## config.mk

```make
export PLATFORM = ihp-sg13g2
export DESIGN_NAME = slave_port_scheduler
export DESIGN_NICKNAME = d
export VERILOG_FILES = /design/src/rtl/slave_port_scheduler.sv
export SDC_FILE = /design/constraint.sdc
export NUM_CORES = 1
export LEC_CHECK = 0
export BUFFER_PORTS_ARGS = -buffer_cell sg13g2_buf_4
export CORE_UTILIZATION = 52
export CTS_BUF_LIST = sg13g2_buf_4
export CTS_CLUSTER_SIZE = 4
export DETAILED_ROUTE_END_ITERATION = 12
export PLACE_DENSITY = 0.91
export SLEW_MARGIN = 5
export SYNTH_ARGS = -nofsm -noshare
export SYNTH_HDL_FRONTEND = slang
export SYNTH_SLANG_ARGS = --single-unit
export TNS_END_PERCENT = 50
```

## constraint.sdc

```tcl
create_clock -name clk -period 1.7 [get_ports clk]
set_clock_uncertainty 0.2 [all_clocks]
set_input_delay 0.085 -clock clk [delete_from_list [all_inputs] [get_ports clk]]
set_output_delay 0.085 -clock clk [all_outputs]
set_load 0.01 [all_outputs]
```

## src/rtl/slave_port_scheduler.sv

```systemverilog
// -----------------------------------------------------------------------------
// slave_port_scheduler
//
// Request scheduler for one slave port of the crossbar. Each master owns one
// request slot. The scheduler picks among pending slots round-robin, drives a
// single transaction at a time onto the slave handshake, and routes the
// slave's ack / read response back to the master that was granted.
//
// Ports
//   clk, rst      clock, synchronous active-high reset
//   m_req         per-master single-cycle request pulse
//   m_cmd         per-master command (0 = read, 1 = write)
//   m_addr        per-master address, master i at [i*AW +: AW]
//   m_wdata       per-master write data, master i at [i*32 +: 32]
//   m_ack         per-master ack pulse
//   m_resp        per-master read-response pulse
//   m_rdata       per-master read data, master i at [i*32 +: 32]
//   s_req         slave request pulse
//   s_cmd         slave command
//   s_addr        slave address
//   s_wdata       slave write data
//   s_ack         slave ack
//   s_resp        slave read response
//   s_rdata       slave read data
//   grant_id      index of the master being (or last) served
//   busy          transaction in flight
//   err           timeout error pulse
//
// Build option
//   SLAVE_PORT_SCHED_TIMEOUT_EN  enables the watchdog: a transaction stuck in
//   WAIT_ACK / WAIT_RESP for TIMEOUT cycles completes with an error
//   (err pulse, read data 32'hDEAD_BEEF). Undefined: waits forever, err = 0.
// -----------------------------------------------------------------------------

// One master's request slot. Holds a single pending transaction.
module slave_port_slot #(
    parameter int AW = 30
) (
    input  logic          clk,
    input  logic          rst,
    input  logic          req,
    input  logic          cmd,
    input  logic [AW-1:0] addr,
    input  logic [31:0]   wdata,
    input  logic          grant,
    output logic          pending,
    output logic          slot_cmd,
    output logic [AW-1:0] slot_addr,
    output logic [31:0]   slot_wdata
);

    logic          pending_q, pending_d;
    logic          cmd_q, cmd_d;
    logic [AW-1:0] addr_q, addr_d;
    logic [31:0]   wdata_q, wdata_d;
    logic          load;

    always_comb begin
        // Load when the slot is empty and not being bypass-granted, or when it
        // is full and being granted this cycle (the new request replaces the
        // one leaving). A request into an empty slot that is granted in the
        // same cycle goes straight to the slave and never occupies the slot.
        load      = req && (pending_q == grant);
        pending_d = pending_q;
        cmd_d     = cmd_q;
        addr_d    = addr_q;
        wdata_d   = wdata_q;
        if (grant) begin
            pending_d = 1'b0;
        end
        if (load) begin
            pending_d = 1'b1;
            cmd_d     = cmd;
            addr_d    = addr;
            wdata_d   = wdata;
        end
    end

    always_ff @(posedge clk) begin
        if (rst) begin
            pending_q <= 1'b0;
            cmd_q     <= 1'b0;
            addr_q    <= '0;
            wdata_q   <= '0;
        end else begin
            pending_q <= pending_d;
            cmd_q     <= cmd_d;
            addr_q    <= addr_d;
            wdata_q   <= wdata_d;
        end
    end

    assign pending    = pending_q;
    assign slot_cmd   = cmd_q;
    assign slot_addr  = addr_q;
    assign slot_wdata = wdata_q;

endmodule

module slave_port_scheduler #(
    parameter int MASTERS = 4,
    parameter int AW      = 30,
    parameter int TIMEOUT = 64
) (
    input  logic                       clk,
    input  logic                       rst,
    input  logic [MASTERS-1:0]         m_req,
    input  logic [MASTERS-1:0]         m_cmd,
    input  logic [MASTERS*AW-1:0]      m_addr,
    input  logic [MASTERS*32-1:0]      m_wdata,
    output logic [MASTERS-1:0]         m_ack,
    output logic [MASTERS-1:0]         m_resp,
    output logic [MASTERS*32-1:0]      m_rdata,
    output logic                       s_req,
    output logic                       s_cmd,
    output logic [AW-1:0]              s_addr,
    output logic [31:0]                s_wdata,
    input  logic                       s_ack,
    input  logic                       s_resp,
    input  logic [31:0]                s_rdata,
    output logic [$clog2(MASTERS)-1:0] grant_id,
    output logic                       busy,
    output logic                       err
);

    localparam int IW = $clog2(MASTERS);

    if (MASTERS < 2 || (MASTERS & (MASTERS - 1)) != 0 || TIMEOUT < 2) begin : g_param_check
        $error("slave_port_scheduler: MASTERS must be a power of 2 >= 2, TIMEOUT >= 2");
    end

    typedef enum logic [1:0] {
        IDLE      = 2'd0,
        WAIT_ACK  = 2'd1,
        WAIT_RESP = 2'd2
    } state_t;

    state_t                      state_q, state_d;
    logic                        s_req_q, s_req_d;
    logic                        s_cmd_q, s_cmd_d;
    logic [AW-1:0]               s_addr_q, s_addr_d;
    logic [31:0]                 s_wdata_q, s_wdata_d;
    logic [IW-1:0]               grant_q, grant_d;
    logic [IW-1:0]               last_q, last_d;
    logic [MASTERS-1:0]          m_ack_q, m_ack_d;
    logic [MASTERS-1:0]          m_resp_q, m_resp_d;
    logic [MASTERS-1:0][31:0]    m_rdata_q, m_rdata_d;

`ifdef SLAVE_PORT_SCHED_TIMEOUT_EN
    localparam int CW = $clog2(TIMEOUT);
    logic [CW-1:0]               cnt_q, cnt_d;
    logic                        err_q, err_d;
`endif

    // Slot array
    logic [MASTERS-1:0]          pending;
    logic [MASTERS-1:0]          slot_cmd;
    logic [MASTERS-1:0][AW-1:0]  slot_addr;
    logic [MASTERS-1:0][31:0]    slot_wdata;
    logic [MASTERS-1:0]          slot_grant;

    for (genvar i = 0; i < MASTERS; i++) begin : g_slot
        slave_port_slot #(.AW(AW)) u_slot (
            .clk        (clk),
            .rst        (rst),
            .req        (m_req[i]),
            .cmd        (m_cmd[i]),
            .addr       (m_addr[i*AW +: AW]),
            .wdata      (m_wdata[i*32 +: 32]),
            .grant      (slot_grant[i]),
            .pending    (pending[i]),
            .slot_cmd   (slot_cmd[i]),
            .slot_addr  (slot_addr[i]),
            .slot_wdata (slot_wdata[i])
        );
    end

    // Round-robin pick. A request arriving this cycle counts as pending so an
    // idle scheduler issues it on the very next edge.
    logic [MASTERS-1:0] eff_pend;
    logic               found;
    logic [IW-1:0]      g;
    logic [IW-1:0]      idx;
    logic               sel_cmd;
    logic [AW-1:0]      sel_addr;
    logic [31:0]        sel_wdata;

    assign eff_pend = pending | m_req;

    always_comb begin
        found = 1'b0;
        g     = '0;
        idx   = '0;
        // MASTERS is a power of 2, so the IW-bit add wraps modulo MASTERS.
        for (int k = 1; k <= MASTERS; k++) begin
            idx = last_q + k[IW-1:0];
            if (!found && eff_pend[idx]) begin
                found = 1'b1;
                g     = idx;
            end
        end
    end

    always_comb begin
        // A latched slot takes precedence; otherwise the payload is this
        // cycle's request being bypassed straight through.
        if (pending[g]) begin
            sel_cmd   = slot_cmd[g];
            sel_addr  = slot_addr[g];
            sel_wdata = slot_wdata[g];
        end else begin
            sel_cmd   = m_cmd[g];
            sel_addr  = m_addr[g*AW +: AW];
            sel_wdata = m_wdata[g*32 +: 32];
        end
    end

    always_comb begin
        slot_grant = '0;
        if (state_q == IDLE && found) begin
            slot_grant[g] = 1'b1;
        end
    end

    // Next-state and outputs
    always_comb begin
        state_d   = state_q;
        s_req_d   = 1'b0;
        s_cmd_d   = s_cmd_q;
        s_addr_d  = s_addr_q;
        s_wdata_d = s_wdata_q;
        grant_d   = grant_q;
        last_d    = last_q;
        m_ack_d   = '0;
        m_resp_d  = '0;
        m_rdata_d = m_rdata_q;
`ifdef SLAVE_PORT_SCHED_TIMEOUT_EN
        cnt_d     = cnt_q;
        err_d     = 1'b0;
`endif

        case (state_q)
            IDLE: begin
                if (found) begin
                    s_req_d  = 1'b1;
                    s_cmd_d  = sel_cmd;
                    s_addr_d = sel_addr;
                    if (sel_cmd) begin
                        s_wdata_d = sel_wdata;
                    end
                    grant_d  = g;
                    last_d   = g;
                    state_d  = WAIT_ACK;
`ifdef SLAVE_PORT_SCHED_TIMEOUT_EN
                    cnt_d    = '0;
`endif
                end
            end

            WAIT_ACK: begin
                // s_resp is deliberately not looked at here.
                if (s_ack) begin
                    m_ack_d[grant_q] = 1'b1;
                    state_d          = s_cmd_q ? IDLE : WAIT_RESP;
`ifdef SLAVE_PORT_SCHED_TIMEOUT_EN
                    cnt_d            = '0;
                end else if (cnt_q == CW'(TIMEOUT - 1)) begin
                    err_d            = 1'b1;
                    m_ack_d[grant_q] = 1'b1;
                    if (!s_cmd_q) begin
                        m_resp_d[grant_q]  = 1'b1;
                        m_rdata_d[grant_q] = 32'hDEAD_BEEF;
                    end
                    state_d          = IDLE;
                end else begin
                    cnt_d            = cnt_q + CW'(1);
`endif
                end
            end

            WAIT_RESP: begin
                if (s_resp) begin
                    m_resp_d[grant_q]  = 1'b1;
                    m_rdata_d[grant_q] = s_rdata;
                    state_d            = IDLE;
`ifdef SLAVE_PORT_SCHED_TIMEOUT_EN
                end else if (cnt_q == CW'(TIMEOUT - 1)) begin
                    err_d              = 1'b1;
                    m_resp_d[grant_q]  = 1'b1;
                    m_rdata_d[grant_q] = 32'hDEAD_BEEF;
                    state_d            = IDLE;
                end else begin
                    cnt_d              = cnt_q + CW'(1);
`endif
                end
            end

            default: begin
                state_d = IDLE;
            end
        endcase
    end

    always_ff @(posedge clk) begin
        if (rst) begin
            state_q   <= IDLE;
            s_req_q   <= 1'b0;
            s_cmd_q   <= 1'b0;
            s_addr_q  <= '0;
            s_wdata_q <= '0;
            grant_q   <= '0;
            last_q    <= IW'(MASTERS - 1);
            m_ack_q   <= '0;
            m_resp_q  <= '0;
            m_rdata_q <= '0;
`ifdef SLAVE_PORT_SCHED_TIMEOUT_EN
            cnt_q     <= '0;
            err_q     <= 1'b0;
`endif
        end else begin
            state_q   <= state_d;
            s_req_q   <= s_req_d;
            s_cmd_q   <= s_cmd_d;
            s_addr_q  <= s_addr_d;
            s_wdata_q <= s_wdata_d;
            grant_q   <= grant_d;
            last_q    <= last_d;
            m_ack_q   <= m_ack_d;
            m_resp_q  <= m_resp_d;
            m_rdata_q <= m_rdata_d;
`ifdef SLAVE_PORT_SCHED_TIMEOUT_EN
            cnt_q     <= cnt_d;
            err_q     <= err_d;
`endif
        end
    end

    assign s_req    = s_req_q;
    assign s_cmd    = s_cmd_q;
    assign s_addr   = s_addr_q;
    assign s_wdata  = s_wdata_q;
    assign grant_id = grant_q;
    assign m_ack    = m_ack_q;
    assign m_resp   = m_resp_q;
    assign m_rdata  = m_rdata_q;
    assign busy     = (state_q != IDLE);
`ifdef SLAVE_PORT_SCHED_TIMEOUT_EN
    assign err      = err_q;
`else
    assign err      = 1'b0;
`endif

endmodule
```

### Word level (Yosys, flattened, before mapping)

Index checks and enable logic that the tools add are counted.

* memories kept: 0
* word-level logic and storage cells: 135
* flip-flop bits (word level): 462
* output and inout port bits: 204
* input port bits: 292
* bits in writable memories: 0
* bits in read-only memories: 0
* latch bits: 0

* $add $sub $neg: 3
* eq/ne operators: 9
* $mul: 1
* reductions and logical operators: 26
* bitwise gates (word level): 6
* magnitude comparators: 8
* muxes and demuxes: 51
* shift-type cells: 2
* div/mod/pow operators: 0

Operator list (count)
* $bwmux 128: 1
* $shiftx 128x8->32: 1
* $shiftx 120x8->30: 1
* $mux 32: 3
* $bmux 32 s2: 1
* $demux 32 s2: 1
* $bmux 30 s2: 1
* $mux 30: 2
* $mux 1: 23
* $lt 2x3->1 const B: 6
* $mux 2: 8
* $bmux 1 s2: 7
* $logic_and 1x1->1: 10
* $reduce_bool 2->1: 5
* $mul 2x4->6 const B: 1
* $ne 2x2->1 const B: 3
* $pmux 2 s3: 1
* $reduce_and 3->1: 2
* $reduce_or 3->1: 2
* $not 1->1: 5
* $add 2x2->2 const B: 2
* $demux 1 s2: 2
* $eq 1x1->1: 4
* $ge 2x1->1 const B: 2
* 9 further kinds: 12

### Logic depth before layout (Yosys ltp)

Gate-level depths: netlist of the first run.

* depth after elaboration: 21
* mapped depth: 15
* mapped depth without buffers: 8

### Modules after synthesis

Synthesis of the first run repeated with hierarchy kept, for this count alone.

* cell total of the unflattened synthesis: 2822
* area, all modules: 48114.2 µm²

Modules (own cells, without submodules)
* slave_port_scheduler: cells an instance 1698, times used 1, area each 24381.8 µm², seq. area each 10091.7 µm²
* slave_port_slot: cells an instance 281, times used 4, area each 5933.1 µm², seq. area each 3135.3 µm²

### Worst setup path after synthesis of the first run

Ideal clock, no wire load.

* path kind: register -> register
* start: reg g_slot[3].u_slot.pending_q
* end: reg s_wdata_q[30] (netlist: s_wdata[30])
* setup time: 119 ps
* cell stages (with the launch flop): 15
* required time: 1381 ps
* slack: -165 ps
* period minus slack after synthesis: 1865 ps
* path buffers: 6
* arrival: 1547 ps
* path through: dfrbpq_1 -> buf_8 -> or2_1 -> buf_8 -> a21o_1 -> buf_2 -> a21o_1 -> a22oi_1 -> buf_1 -> buf_8 -> buf_8 -> mux2_1 -> a22oi_1 -> nand4_1 -> nor2b_1

* cells in the longest elaborated chain, start to end: 17
* elaborated cells between the ends (all ways): 35
* classes of those cells: shift (1); mux (26); bitwise (1); reduce/logical (7)

RTL lines
* start: declaration: RTL line 52 `logic pending_q, pending_d;`
* start signal: assignment: RTL line 86 `pending_q <= pending_d;`
* branches (longest 17 deep; another with $or 4x4->4)
* end signal: assignment: RTL line 325 `s_wdata_q <= s_wdata_d;`
* end: declaration: RTL line 142 `logic [31:0] s_wdata_q, s_wdata_d;`

Parallel ways; which one is timed is not known. The select of a mux whose other input is x is not followed.
A chain may end at the register's enable or synchronous reset.

### Worst setup path in the final report of the first run

* start: reg g_slot[1].u_slot.pending_q
* end: reg g_slot[2].u_slot.wdata_q[10]

* cells in the longest elaborated chain, start to end: 20
* elaborated cells between the ends (all ways): 32
* classes of those cells: order compare (2); eq/ne (1); mux (19); bitwise (1); reduce/logical (9)

RTL lines
* start: declaration: RTL line 52
* start signal: assignment: RTL line 86
* $or 4x4->4 *: RTL line 188 `assign eff_pend = pending | m_req;`
* $bmux 1 s2: RTL line 197 `if (!found && eff_pend[idx]) begin`
* $mux 1 (implied by the code): RTL line 197
* $mux 1: RTL line 197
* $logic_not 1->1: RTL line 197
* $logic_and 1x1->1: RTL line 197
* $mux 1: RTL line 197
* $logic_not 1->1: RTL line 197
* (+4 left out)
* $mux 2: RTL line 197
* $lt 2x3->1 (implied by the code) or $ge 2x1->1 (tied branches): RTL line 221 `slot_grant[g] = 1'b1;`
* $logic_and 1x1->1 (implied by the code): RTL line 221
* $mux 1 (implied by the code): RTL line 221
* $demux 1 s2: RTL line 221
* $mux 4 *: RTL line 220 `if (state_q == IDLE && found) begin`
* $eq 1x1->1 *: RTL line 63 `load = req && (pending_q == grant);`
* $logic_and 1x1->1 *: RTL line 63
* end signal: assignment: RTL line 89 `wdata_q <= wdata_d;`
* end: declaration: RTL line 55 `logic [31:0] wdata_q, wdata_d;`

Mark *: on every way between the ends. The rest lies on a longest branch, timed or not. The select of a mux whose other input is x is not followed.

==> results.json, run 1 <==
{
  "slew_headroom": 0.829,
  "timing.critical_path.depth": 13,
  "grt_setup_unrepaired": "yes",
  "dpl_cell_area_mm2": 0.0565,
  "critical_path.cell_chain": "or2_2 > buf_1 > a21oi_1 > o21ai_1 > buf_2 > nor3_2 > xnor2_1 > buf_1 > nand2_2 > buf_8 > buf_4 > nand2_1 > a21oi_2",
  "cell_types_occupying_the_most_area_after_synthesis": "sg13g2_dfrbpq_1 (52%), sg13g2_nand2_1 (13%), sg13g2_mux4_1 (8.0%), sg13g2_a21oi_1 (7.3%), sg13g2_buf_8 (3.4%)",
  "place.port_buffers": 494,
  "leading_post_synthesis_cells_by_instance_count": "sg13g2_nand2_1 (803), sg13g2_dfrbpq_1 (462), sg13g2_a21oi_1 (355)",
  "flip_flop_and_latch_count_after_synthesis": 462,
  "total_routed_wirelength_mm": 217,
  "post-route-min-period_ps": 2590,
  "critical_path_buffers_and_inverters": 5,
  "area_delta_synth_final_pct": 67.3,
  "clk_pin_slew_worst_paths_ps": 50,
  "report.final.hold_viol_count": 0,
  "power_leakage_uw": 1.60,
  "slowest_stage": "sg13g2_xnor2_1",
  "worst_path_most_repeated_cell": "sg13g2_buf_1",
  "fp-row-count": 76,
  "number_of_antenna_violations_at_the_first_check_in_global_routing": 1,
  "period_utilization_post_route": 1.52,
  "synth_cells": 2404,
  "hold_depth": 5,
  "drt_iter0_drc": 5044,
  "worst-path-max-fanout": 8,
  "worst_ep_arrival_time_ps": 2860,
  "post_route_cells_drive_above_1_share": 0.335,
  "hold_path.class": "in2reg",
  "fin_util": 0.881,
  "cap_viol_max_count": 0,
  "drt-wirelength-per-cell_um": 49.5,
  "dr_total_vias": 32500,
  "globalRouteOverflowTotal": 0,
  "fin_tns_setup_ps": -185870,
  "floorplan.die_area_mm2": 0.106,
  "non_filler_cells_in_the_finished_layout": 4390,
  "die_h_um": 325,
  "netlist-cell-type-count": 35,
  "synth.largest_area_cell": "sg13g2_dfrbpq_1",
  "start_util": 0.527,
  "drc": 0,
  "finalInstanceArea_mm2": 0.0734,
  "violations_in_the_final_reports": "fanout limit, setup timing",
  "cts.sink_count": 462,
  "track_usage": 0.226,
  "timing.final.setup_violations": 327,
  "place_inst": 3533,
  "timing.reg2reg.setup_slack_ps": -890,
  "critical_path.top_delay_family": "buffers and inverters",
  "critPathKind": "reg2reg",
  "yosys_warnings": 1,
  "place.gp.congestion": 0.601,
  "drv_fanout": 1,
  "register_area_mm2": 0.0226,
  "core_region_area_mm2": 0.0833,
  "worstSetupEndpointType": "register",
  "dp_hpwl_mm": 95.9,
  "drtPass1Iterations": 7,
  "clk_latency_ps": 630,
  "run_status": "finished with violations",
  "timing.critical_path.slowest_cell_delay_ps": 300,
  "ant_nets": 0,
  "worstMarginPinSlew_ps": 428,
  "multi_input_area_mm2": 0.0197,
  "ctsHtreeMaxLevel": 5,
  "hold-worst-slack_ps": 63.8,
  "die_x_um": 325,
  "tapcell.inserted": 0,
  "vdd_drop_max_uv": 9470,
  "yosys.cell_count.top_type": "sg13g2_nand2_1",
  "grt_pass1_vias": 28800,
  "layout.nets": 4666,
  "synthesis.area_mm2": 0.0439,
  "synth.avg_cell_area_um2": 18.2,
  "crit_required_ps": 1970,
  "clock_tree.root_cell": "sg13g2_buf_4",
  "synth_top_area_frac": 0.516,
  "final.setup.worst_slack_ps": -891,
  "timing.reg2reg.worst_path_depth": 13,
  "tritoncts": "built",
  "synth.yosys.seq_area_share": 0.516,
  "fillCellCount": 1761,
  "number_of_cts_inserted_buffers": 166,
  "global_route_wire_length_before_repair_mm": 263,
  "report.final.slew_viol_count": 0,
  "grt_start_max_net_pins": 17,
  "critPathLaunchType": "register",
  "vias_per_cell": 7.41,
  "cellPowerDensity_mw_per_mm2": 513,
  "maximum_operating_frequency_mhz": 386,
  "dominantRegCellSynth": "sg13g2_dfrbpq_1",
  "io_pins": 496,
  "clock_tree.buffer_depth": 4
}
==> through the flow <==
step | power, uW | worst slack, ps
global placement | 24800 | -219
global route | 38000 | -841
detailed placement | 25000 | -324
CTS | 33100 | -213
finish | 37600 | -891
floorplan | 21800 | -114
==> power by group <==
part	total, uW	internal, uW	switching [uW]
Sequential	17000	16200	788
Clock	7800	3830	3970
Combinational	12900	6730	6140
Total	37600	26700	10900
==> metal layers <==
metal   global-route usage  wire (um)  part of all wire
Metal2               0.565      87700              0.40
Metal3               0.275      73500              0.34
Metal4               0.103      52900              0.24
Metal5             0.00164       3030             0.014
==> flip-flops by register name, summed over array words and instances (netlist names) <==
name,cells
grant_id,2
m_resp,4
m_ack,4
last_q,2
s_addr,30
g_slot.u_slot.pending,4
state_q,2
m_rdata,128
g_slot.u_slot.slot_cmd,4
s_req,1
g_slot.u_slot.slot_wdata,128
s_cmd,1
g_slot.u_slot.slot_addr,120
s_wdata,32
==> area by class of cell <==
class                   count  area share
diodes                      2    0.000148
clock buffers             177      0.0350
inverters                   8    0.000618
clock inverters             5    0.000396
repair buffers           1566       0.341
flip-flops and latches    462       0.309
multi-input cells        1707       0.268
tie cells                 463      0.0458
==> final timing paths <==
| path | to | start |
|---|---|---|
| worst max-delay path | g_slot[2].u_slot.slot_wdata[10] | g_slot[1].u_slot.pending |
| worst min-delay path | s_addr[5] | m_addr[5] |
| worst max register to register | g_slot[2].u_slot.slot_wdata[10] | g_slot[1].u_slot.pending |
| worst min register to register | g_slot[3].u_slot.slot_addr[18] | g_slot[3].u_slot.slot_addr[18] |
==> tightest hold or removal path, cell delays in order <==
cell and delay (ps):
sg13g2_dlygate4sd3_1 370, sg13g2_buf_4 80, sg13g2_mux4_1 190, sg13g2_nand2_1 70, sg13g2_a21oi_1 70
==> timing repair <==
item                                   CTS  global route
resized for setup                      117           453
hold buffers                           580            13
endpoints found under the hold margin  462            11
setup buffers                           24            61
setup endpoints to repair              317           400
pin swaps                               33           142
==> cells in the final DEF (no fill, tap or decap), drive strengths merged <==
master / count
xnor2: 3
a221oi: 33
o21ai: 75
or3: 1
tielo: 1
nor4: 6
nand3b: 1
tiehi: 462
nand2: 873
mux4: 92
buf: 1150
inv: 13
dlygate4sd3: 593
nand3: 40
a21oi: 425
dfrbpq: 462
xor2: 1
mux2: 65
or2: 5
a22oi: 3
antennanp: 2
nor2b: 36
nor2: 24
nand2b: 3
nand4: 1
and2: 6
a21o: 6
nor3: 8
==> cell families after synthesis <==
kind of cell / count (synthesis) / synth area share
AO/OA/AOI/OAI: 542 / 0.126
XOR/XNOR: 4 / 0.00132
buffers and inverters: 233 / 0.0722
flip-flops: 462 / 0.516
multiplexers: 157 / 0.107
other: 2 / 0.000331
AND/OR/NAND/NOR: 1004 / 0.178
No activity file was read; power rests on OpenSTA's default activity.
==> run 2, diff against run 1 <==
==> constraint.sdc (replaced) <==
create_clock -name clk -period 1.7 [get_ports clk]
set_clock_uncertainty 0.2 [all_clocks]
set_input_delay 0.34 -clock clk [delete_from_list [all_inputs] [get_ports clk]]
set_output_delay 0.34 -clock clk [all_outputs]
set_load 0.01 [all_outputs]
==> results.json, run 2 (synthesized netlist as in run 1, its figures left out) <==
{
  "report.final.slew_viol_count": 0,
  "place.port_buffers": 494,
  "floorplan.die_area_mm2": 0.106,
  "global_route_wire_length_before_repair_mm": 226,
  "tritoncts": "built",
  "io_pins": 496,
  "number_of_antenna_violations_at_the_first_check_in_global_routing": 2,
  "final.setup.worst_slack_ps": -551,
  "seqPwrFrac": 0.472,
  "report.final.hold_viol_count": 0,
  "drt-wirelength-per-cell_um": 42.3,
  "worstMarginPinSlew_ps": 451,
  "clock_tree.buffer_depth": 4,
  "clk_pin_slew_worst_paths_ps": 50,
  "track_usage": 0.192,
  "tapcell.inserted": 0,
  "start_util": 0.527,
  "placement.setup.worst_slack_ps": -563,
  "grt_setup_unrepaired": "yes",
  "dr_total_vias": 28100,
  "combinationalPowerShare": 0.319,
  "hold_path.class": "in2reg",
  "switching_share": 0.267,
  "post_route_cells_drive_above_1_share": 0.358,
  "cellInternalPower_uw": 26100,
  "layout.cells.most_common_list": "sg13g2_buf_4 (690), sg13g2_nand2_1 (573), sg13g2_tiehi (462)",
  "maximum_operating_frequency_mhz": 444,
  "drtPass1Iterations": 5,
  "area_delta_synth_final_pct": 55.8,
  "clock_tree.root_cell": "sg13g2_buf_4",
  "fp-row-count": 76,
  "globalRouteOverflowTotal": 0,
  "fin_util": 0.820,
  "cap_viol_max_count": 0,
  "layout.nets": 4386,
  "power.net_switching_uw": 9500,
  "grt_pass1_vias": 25900,
  "run_status": "finished with violations",
  "ctsHtreeMaxLevel": 5,
  "worstSetupEndpointType": "register",
  "grt_start_max_net_pins": 17,
  "slew_headroom": 0.820,
  "post-route-min-period_ps": 2250,
  "p_clk_frac": 0.209,
  "worst-path-max-fanout": 7,
  "violations_in_the_final_reports": "fanout limit, setup timing",
  "p_total_uw": 35600,
  "cts.sink_count": 462,
  "cellPowerDensity_mw_per_mm2": 521,
  "crit_required_ps": 1930,
  "period_utilization_post_route": 1.32,
  "critPathLaunchType": "register",
  "clk_latency_ps": 610,
  "drt_iter0_drc": 3150,
  "worst_ep_arrival_time_ps": 2480,
  "vias_per_cell": 6.85,
  "place.gp.congestion": 0.625,
  "die_x_um": 325,
  "drc": 0,
  "vdd_drop_max_uv": 19100,
  "ant_nets": 0,
  "power_leakage_uw": 1.72,
  "dp_hpwl_mm": 94.6,
  "critPathKind": "reg2reg",
  "total_routed_wirelength_mm": 174,
  "final_common_cell": "sg13g2_buf_4",
  "core_region_area_mm2": 0.0833,
  "number_of_cts_inserted_buffers": 165,
  "timing.final.setup_violations": 334,
  "hold-worst-slack_ps": 93.6,
  "drv_fanout": 1,
  "die_h_um": 325
}
-- run 2: cell types whose count changed in the layout (fill, tap and decap cells not counted), moves of 9 or more --
cell | previous run | this run
sg13g2_nand2_1 | 554 | 573
sg13g2_nand2_2 | 319 | 300
sg13g2_buf_16 | 76 | 67
sg13g2_buf_1 | 224 | 251
sg13g2_dlygate4sd3_1 | 593 | 296
sg13g2_a21oi_2 | 196 | 224
sg13g2_a21oi_1 | 229 | 201
-- run 2: worst paths after layout --
kind	end	startpoint	cells after the start	slack, ps
setup / recovery	g_slot[0].u_slot.slot_addr[5]	g_slot[3].u_slot.pending	12	-550
setup reg to reg	g_slot[0].u_slot.slot_addr[5]	g_slot[3].u_slot.pending	12	-550
hold reg to reg	g_slot[0].u_slot.slot_cmd	g_slot[0].u_slot.slot_cmd	2	100
hold / removal	g_slot[2].u_slot.slot_wdata[5]	m_wdata[69]	4	90
-- run 2: worst max-delay path: stages, from the launching register on --
cell and delay [ps]:
sg13g2_dfrbpq_2 200, sg13g2_or2_1 140, sg13g2_a221oi_1 210, sg13g2_o21ai_1 210
sg13g2_buf_2 140, sg13g2_buf_1 80, sg13g2_nor3_2 100, sg13g2_xnor2_1 140
sg13g2_and2_2 180, sg13g2_buf_8 120, sg13g2_buf_16 90, sg13g2_nand2_1 90
sg13g2_a21oi_1 180
-- run 2: per-layer routing --
metal | share of wire | up-vias | GRT usage | routed length [um]
Metal4 | 0.18 | 105 | 0.0584 | 32100
Metal2 | 0.46 | 13400 | 0.495 | 79700
Metal5 | 0.0029 | - | 0 | 504
Metal1 | - | 11600 | - | -
Metal3 | 0.35 | 2978 | 0.246 | 61300
-- run 2: per-stage QoR --
stage | TNS, ps | instances | area (um^2)
after detailed placement | -149290 | 3546 | 56400
after CTS | -64010 | 4064 | 66100
after global routing | -142740 | 4107 | 68300
final | -112380 | 4107 | 68300
after floorplan | -59010 | 2865 | 47600
after global placement | -130760 | 3546 | 56400
-- run 2: area by class of cell --
| class | count | area, um^2 |
|---|---|---|
| clock buffers | 177 | 2570 |
| inverters | 8 | 43.5 |
| multi-input cells | 1707 | 19800 |
| flip-flops and latches | 462 | 22600 |
| diodes | 1 | 5.44 |
| clock inverters | 2 | 10.9 |
| fillers | 2500 | 15000 |
| tie cells | 463 | 3360 |
| repair buffers | 1287 | 19900 |
-- run 2: repair_timing --
| item | in CTS | in global routing |
|---|---|---|
| pin swaps | 133 | 152 |
| hold buffers | 291 | 5 |
| endpoints found under the setup margin | 327 | 374 |
| setup buffers | 48 | 46 |
| cloned | 0 | 0 |
| gates resized for setup | 270 | 298 |
| hold endpoints to repair | 453 | 5 |
-- run 2: power groups by stage --
stage	Sequential, uW	Clock, uW	Combinational (uW)
after detailed placement	16800	0	8030
final	16800	7430	11400
after CTS	16700	6850	9570
after floorplan	16700	0	5150
after global placement	16800	0	7850
after global routing	16900	7760	11700
==> run 3, diff against run 2 <==
--- a/config.mk
+++ b/config.mk
@@ -6,11 +6,11 @@
 export NUM_CORES = 1
 export LEC_CHECK = 0
 export BUFFER_PORTS_ARGS = -buffer_cell sg13g2_buf_4
-export CORE_UTILIZATION = 52
+export CORE_UTILIZATION = 60
 export CTS_BUF_LIST = sg13g2_buf_4
 export CTS_CLUSTER_SIZE = 4
 export DETAILED_ROUTE_END_ITERATION = 12
-export PLACE_DENSITY = 0.91
+export PLACE_DENSITY = 0.95
 export SLEW_MARGIN = 5
 export SYNTH_ARGS = -nofsm -noshare
 export SYNTH_HDL_FRONTEND = slang
==> constraint.sdc (replaced) <==
create_clock -name clk -period 2.6 [get_ports clk]
set_clock_uncertainty 0.2 [all_clocks]
set_input_delay 0.52 -clock clk [delete_from_list [all_inputs] [get_ports clk]]
set_output_delay 0.52 -clock clk [all_outputs]
set_load 0.01 [all_outputs]
==> results.json, run 3 (synthesized netlist as in run 1, its figures left out) <==
{
  "diodes": 0,
  "timing.final.setup_violations": 19,
  "tapcell.inserted": 0,
  "dr_total_vias": 27100,
  "ant_nets": 0,
  "drv_fanout": 1,
  "layout.cells.most_common_list": "sg13g2_nand2_1 (803), sg13g2_buf_4 (681), sg13g2_dfrbpq_1 (462), sg13g2_tiehi (462), sg13g2_a21oi_1 (353)",
  "clk_pin_slew_worst_paths_ps": 50,
  "cellPowerDensity_mw_per_mm2": 344,
  "cts.sink_count": 462,
  "dp_hpwl_mm": 92.8,
  "place_inst": 3450,
  "worst_ep_arrival_time_ps": 2830,
  "critPathKind": "in2reg",
  "finalInstanceArea_mm2": 0.0613,
  "clock_tree.root_cell": "sg13g2_buf_4",
  "start_util": 0.606,
  "report.final.slew_viol_count": 0,
  "fp-row-count": 71,
  "die_x_um": 305,
  "io_pins": 496,
  "post_route_cells_drive_above_1_share": 0.229,
  "grt_pass1_vias": 25600,
  "period_utilization_post_route": 1.02,
  "violations_in_the_final_reports": "fanout limit, setup timing",
  "vdd_drop_max_uv": 9610,
  "critical_path.top_delay_family": "buffers and inverters",
  "fillCellCount": 2119,
  "grt_start_max_net_pins": 17,
  "tritoncts": "built",
  "total_routed_wirelength_mm": 159,
  "ctsHtreeMaxLevel": 5,
  "route.metal4.wl_mm": 29.6,
  "worstMarginPinSlew_ps": 563,
  "metal2_wl_mm": 72.3,
  "critical_path.cell_chain": "dlygate4sd3_1 > buf_4 > or2_1 > a221oi_1 > o21ai_1 > buf_2 > nand3_1 > xnor2_1 > nand2_1 > buf_2 > buf_1 > nand2_1 > a21oi_1",
  "vias_per_cell": 6.90,
  "maximum_operating_frequency_mhz": 377,
  "cap_viol_max_count": 0,
  "core_region_area_mm2": 0.0724,
  "final.setup.worst_slack_ps": -53.2,
  "critical_path_buffers_and_inverters": 5,
  "track_usage": 0.216,
  "post-route-min-period_ps": 2650,
  "slowest_stage": "sg13g2_dlygate4sd3_1",
  "worst-path-max-fanout": 8,
  "worstSetupEndpointType": "register",
  "globalRouteOverflowTotal": 0,
  "non_filler_cells_in_the_finished_layout": 3925,
  "drt-wirelength-per-cell_um": 40.5,
  "area_delta_synth_final_pct": 39.8,
  "die_h_um": 305,
  "dpl_cell_area_mm2": 0.0539,
  "global_route_wire_length_before_repair_mm": 225,
  "final_common_cell": "sg13g2_nand2_1",
  "clock_tree.buffer_depth": 4,
  "place.gp.congestion": 0.588,
  "number_of_cts_inserted_buffers": 165,
  "slew_headroom": 0.775,
  "hold_path.class": "reg2reg",
  "clk_latency_ps": 570,
  "drtPass1Iterations": 5,
  "timing.critical_path.slowest_cell_delay_ps": 380,
  "crit_required_ps": 2780,
  "place.port_buffers": 494,
  "drc": 0,
  "report.final.hold_viol_count": 0,
  "routed-wl-metal3_mm": 56.7,
  "run_status": "finished with violations",
  "layout.nets": 4206,
  "power_leakage_uw": 1.30,
  "floorplan.die_area_mm2": 0.0932,
  "number_of_antenna_violations_at_the_first_check_in_global_routing": 1,
  "drt_iter0_drc": 3735,
  "critPathLaunchType": "primary input",
  "p_total_uw": 21100
}
-- run 3: cell count changes in the layout (fill, tap and decap cells not counted), moves of 9 or more --
| cell | delta |
|---|---|
| sg13g2_nand2_1 | +230 |
| sg13g2_a21oi_2 | -152 |
| sg13g2_buf_4 | -9 |
| sg13g2_buf_8 | -76 |
| sg13g2_buf_16 | -67 |
| sg13g2_buf_2 | -15 |
| sg13g2_nand2_2 | -230 |
| sg13g2_a21oi_1 | +152 |
-- run 3: cell type report --
| cell class | instances | area, um^2 | share of cell area |
|---|---|---|---|
| Sequential cell | 462 | 22600 | 0.369 |
| Timing Repair Buffer | 1107 | 14700 | 0.239 |
| Clock inverter | 1 | 7.26 | 0.000118 |
| Tie cell | 463 | 3360 | 0.0548 |
| Multi-Input combinational cell | 1707 | 18100 | 0.294 |
| Clock buffer | 177 | 2570 | 0.0419 |
| Inverter | 8 | 43.5 | 0.000710 |
-- run 3: worst min-delay path: stages (launching register included) --
cell	delay, ps
sg13g2_dfrbpq_1	180
sg13g2_nand2_1	30
sg13g2_a21oi_1	50
-- run 3: repair_timing --
action | CTS | global route
setup buffers | 0 | 8
hold buffers | 289 | 0
gates resized for setup | 0 | 10
endpoints found under the hold margin | 383 | 0
endpoints found under the setup margin | 0 | 140
-- run 3: final timing paths --
| kind | from | to | slack, ps | cells after the start |
|---|---|---|---|---|
| min reg2reg | m_rdata[17] | m_rdata[17] | 100 | 2 |
| max reg2reg | g_slot[3].u_slot.pending | g_slot[1].u_slot.slot_addr[7] | 90 | 11 |
| min | m_rdata[17] | m_rdata[17] | 100 | 2 |
| max | m_req[1] | g_slot[1].u_slot.slot_addr[7] | -50 | 13 |
-- run 3: power by group --
group          switching (uW)  internal, uW  total, uW
Clock                    2340          2490       4830
Sequential                408         10600      11000
Combinational            2760          2520       5290
-- run 3: per-stage QoR --
step / util / hold slack (ps) / TNS [ps] / setup WS (ps)
after global placement: 0.745 / 85.1 / 0 / 49.4
after detailed placement: 0.745 / 89.8 / -2320 / -96.9
after floorplan: - / 77.3 / 0 / 406
after global routing: 0.847 / 63.9 / -1520 / -97.6
final: 0.847 / 104 / -349 / -53.2
after CTS: 0.846 / 52.1 / 0 / 13.6
-- run 3: layer usage --
layer   track usage  vias to the layer above  part of all wire
Metal1            -                    11200                 -
Metal2        0.552                    12900              0.45
Metal3        0.267                     2960              0.36
Metal4       0.0833                       41              0.19
Metal5            0                        -            0.0018
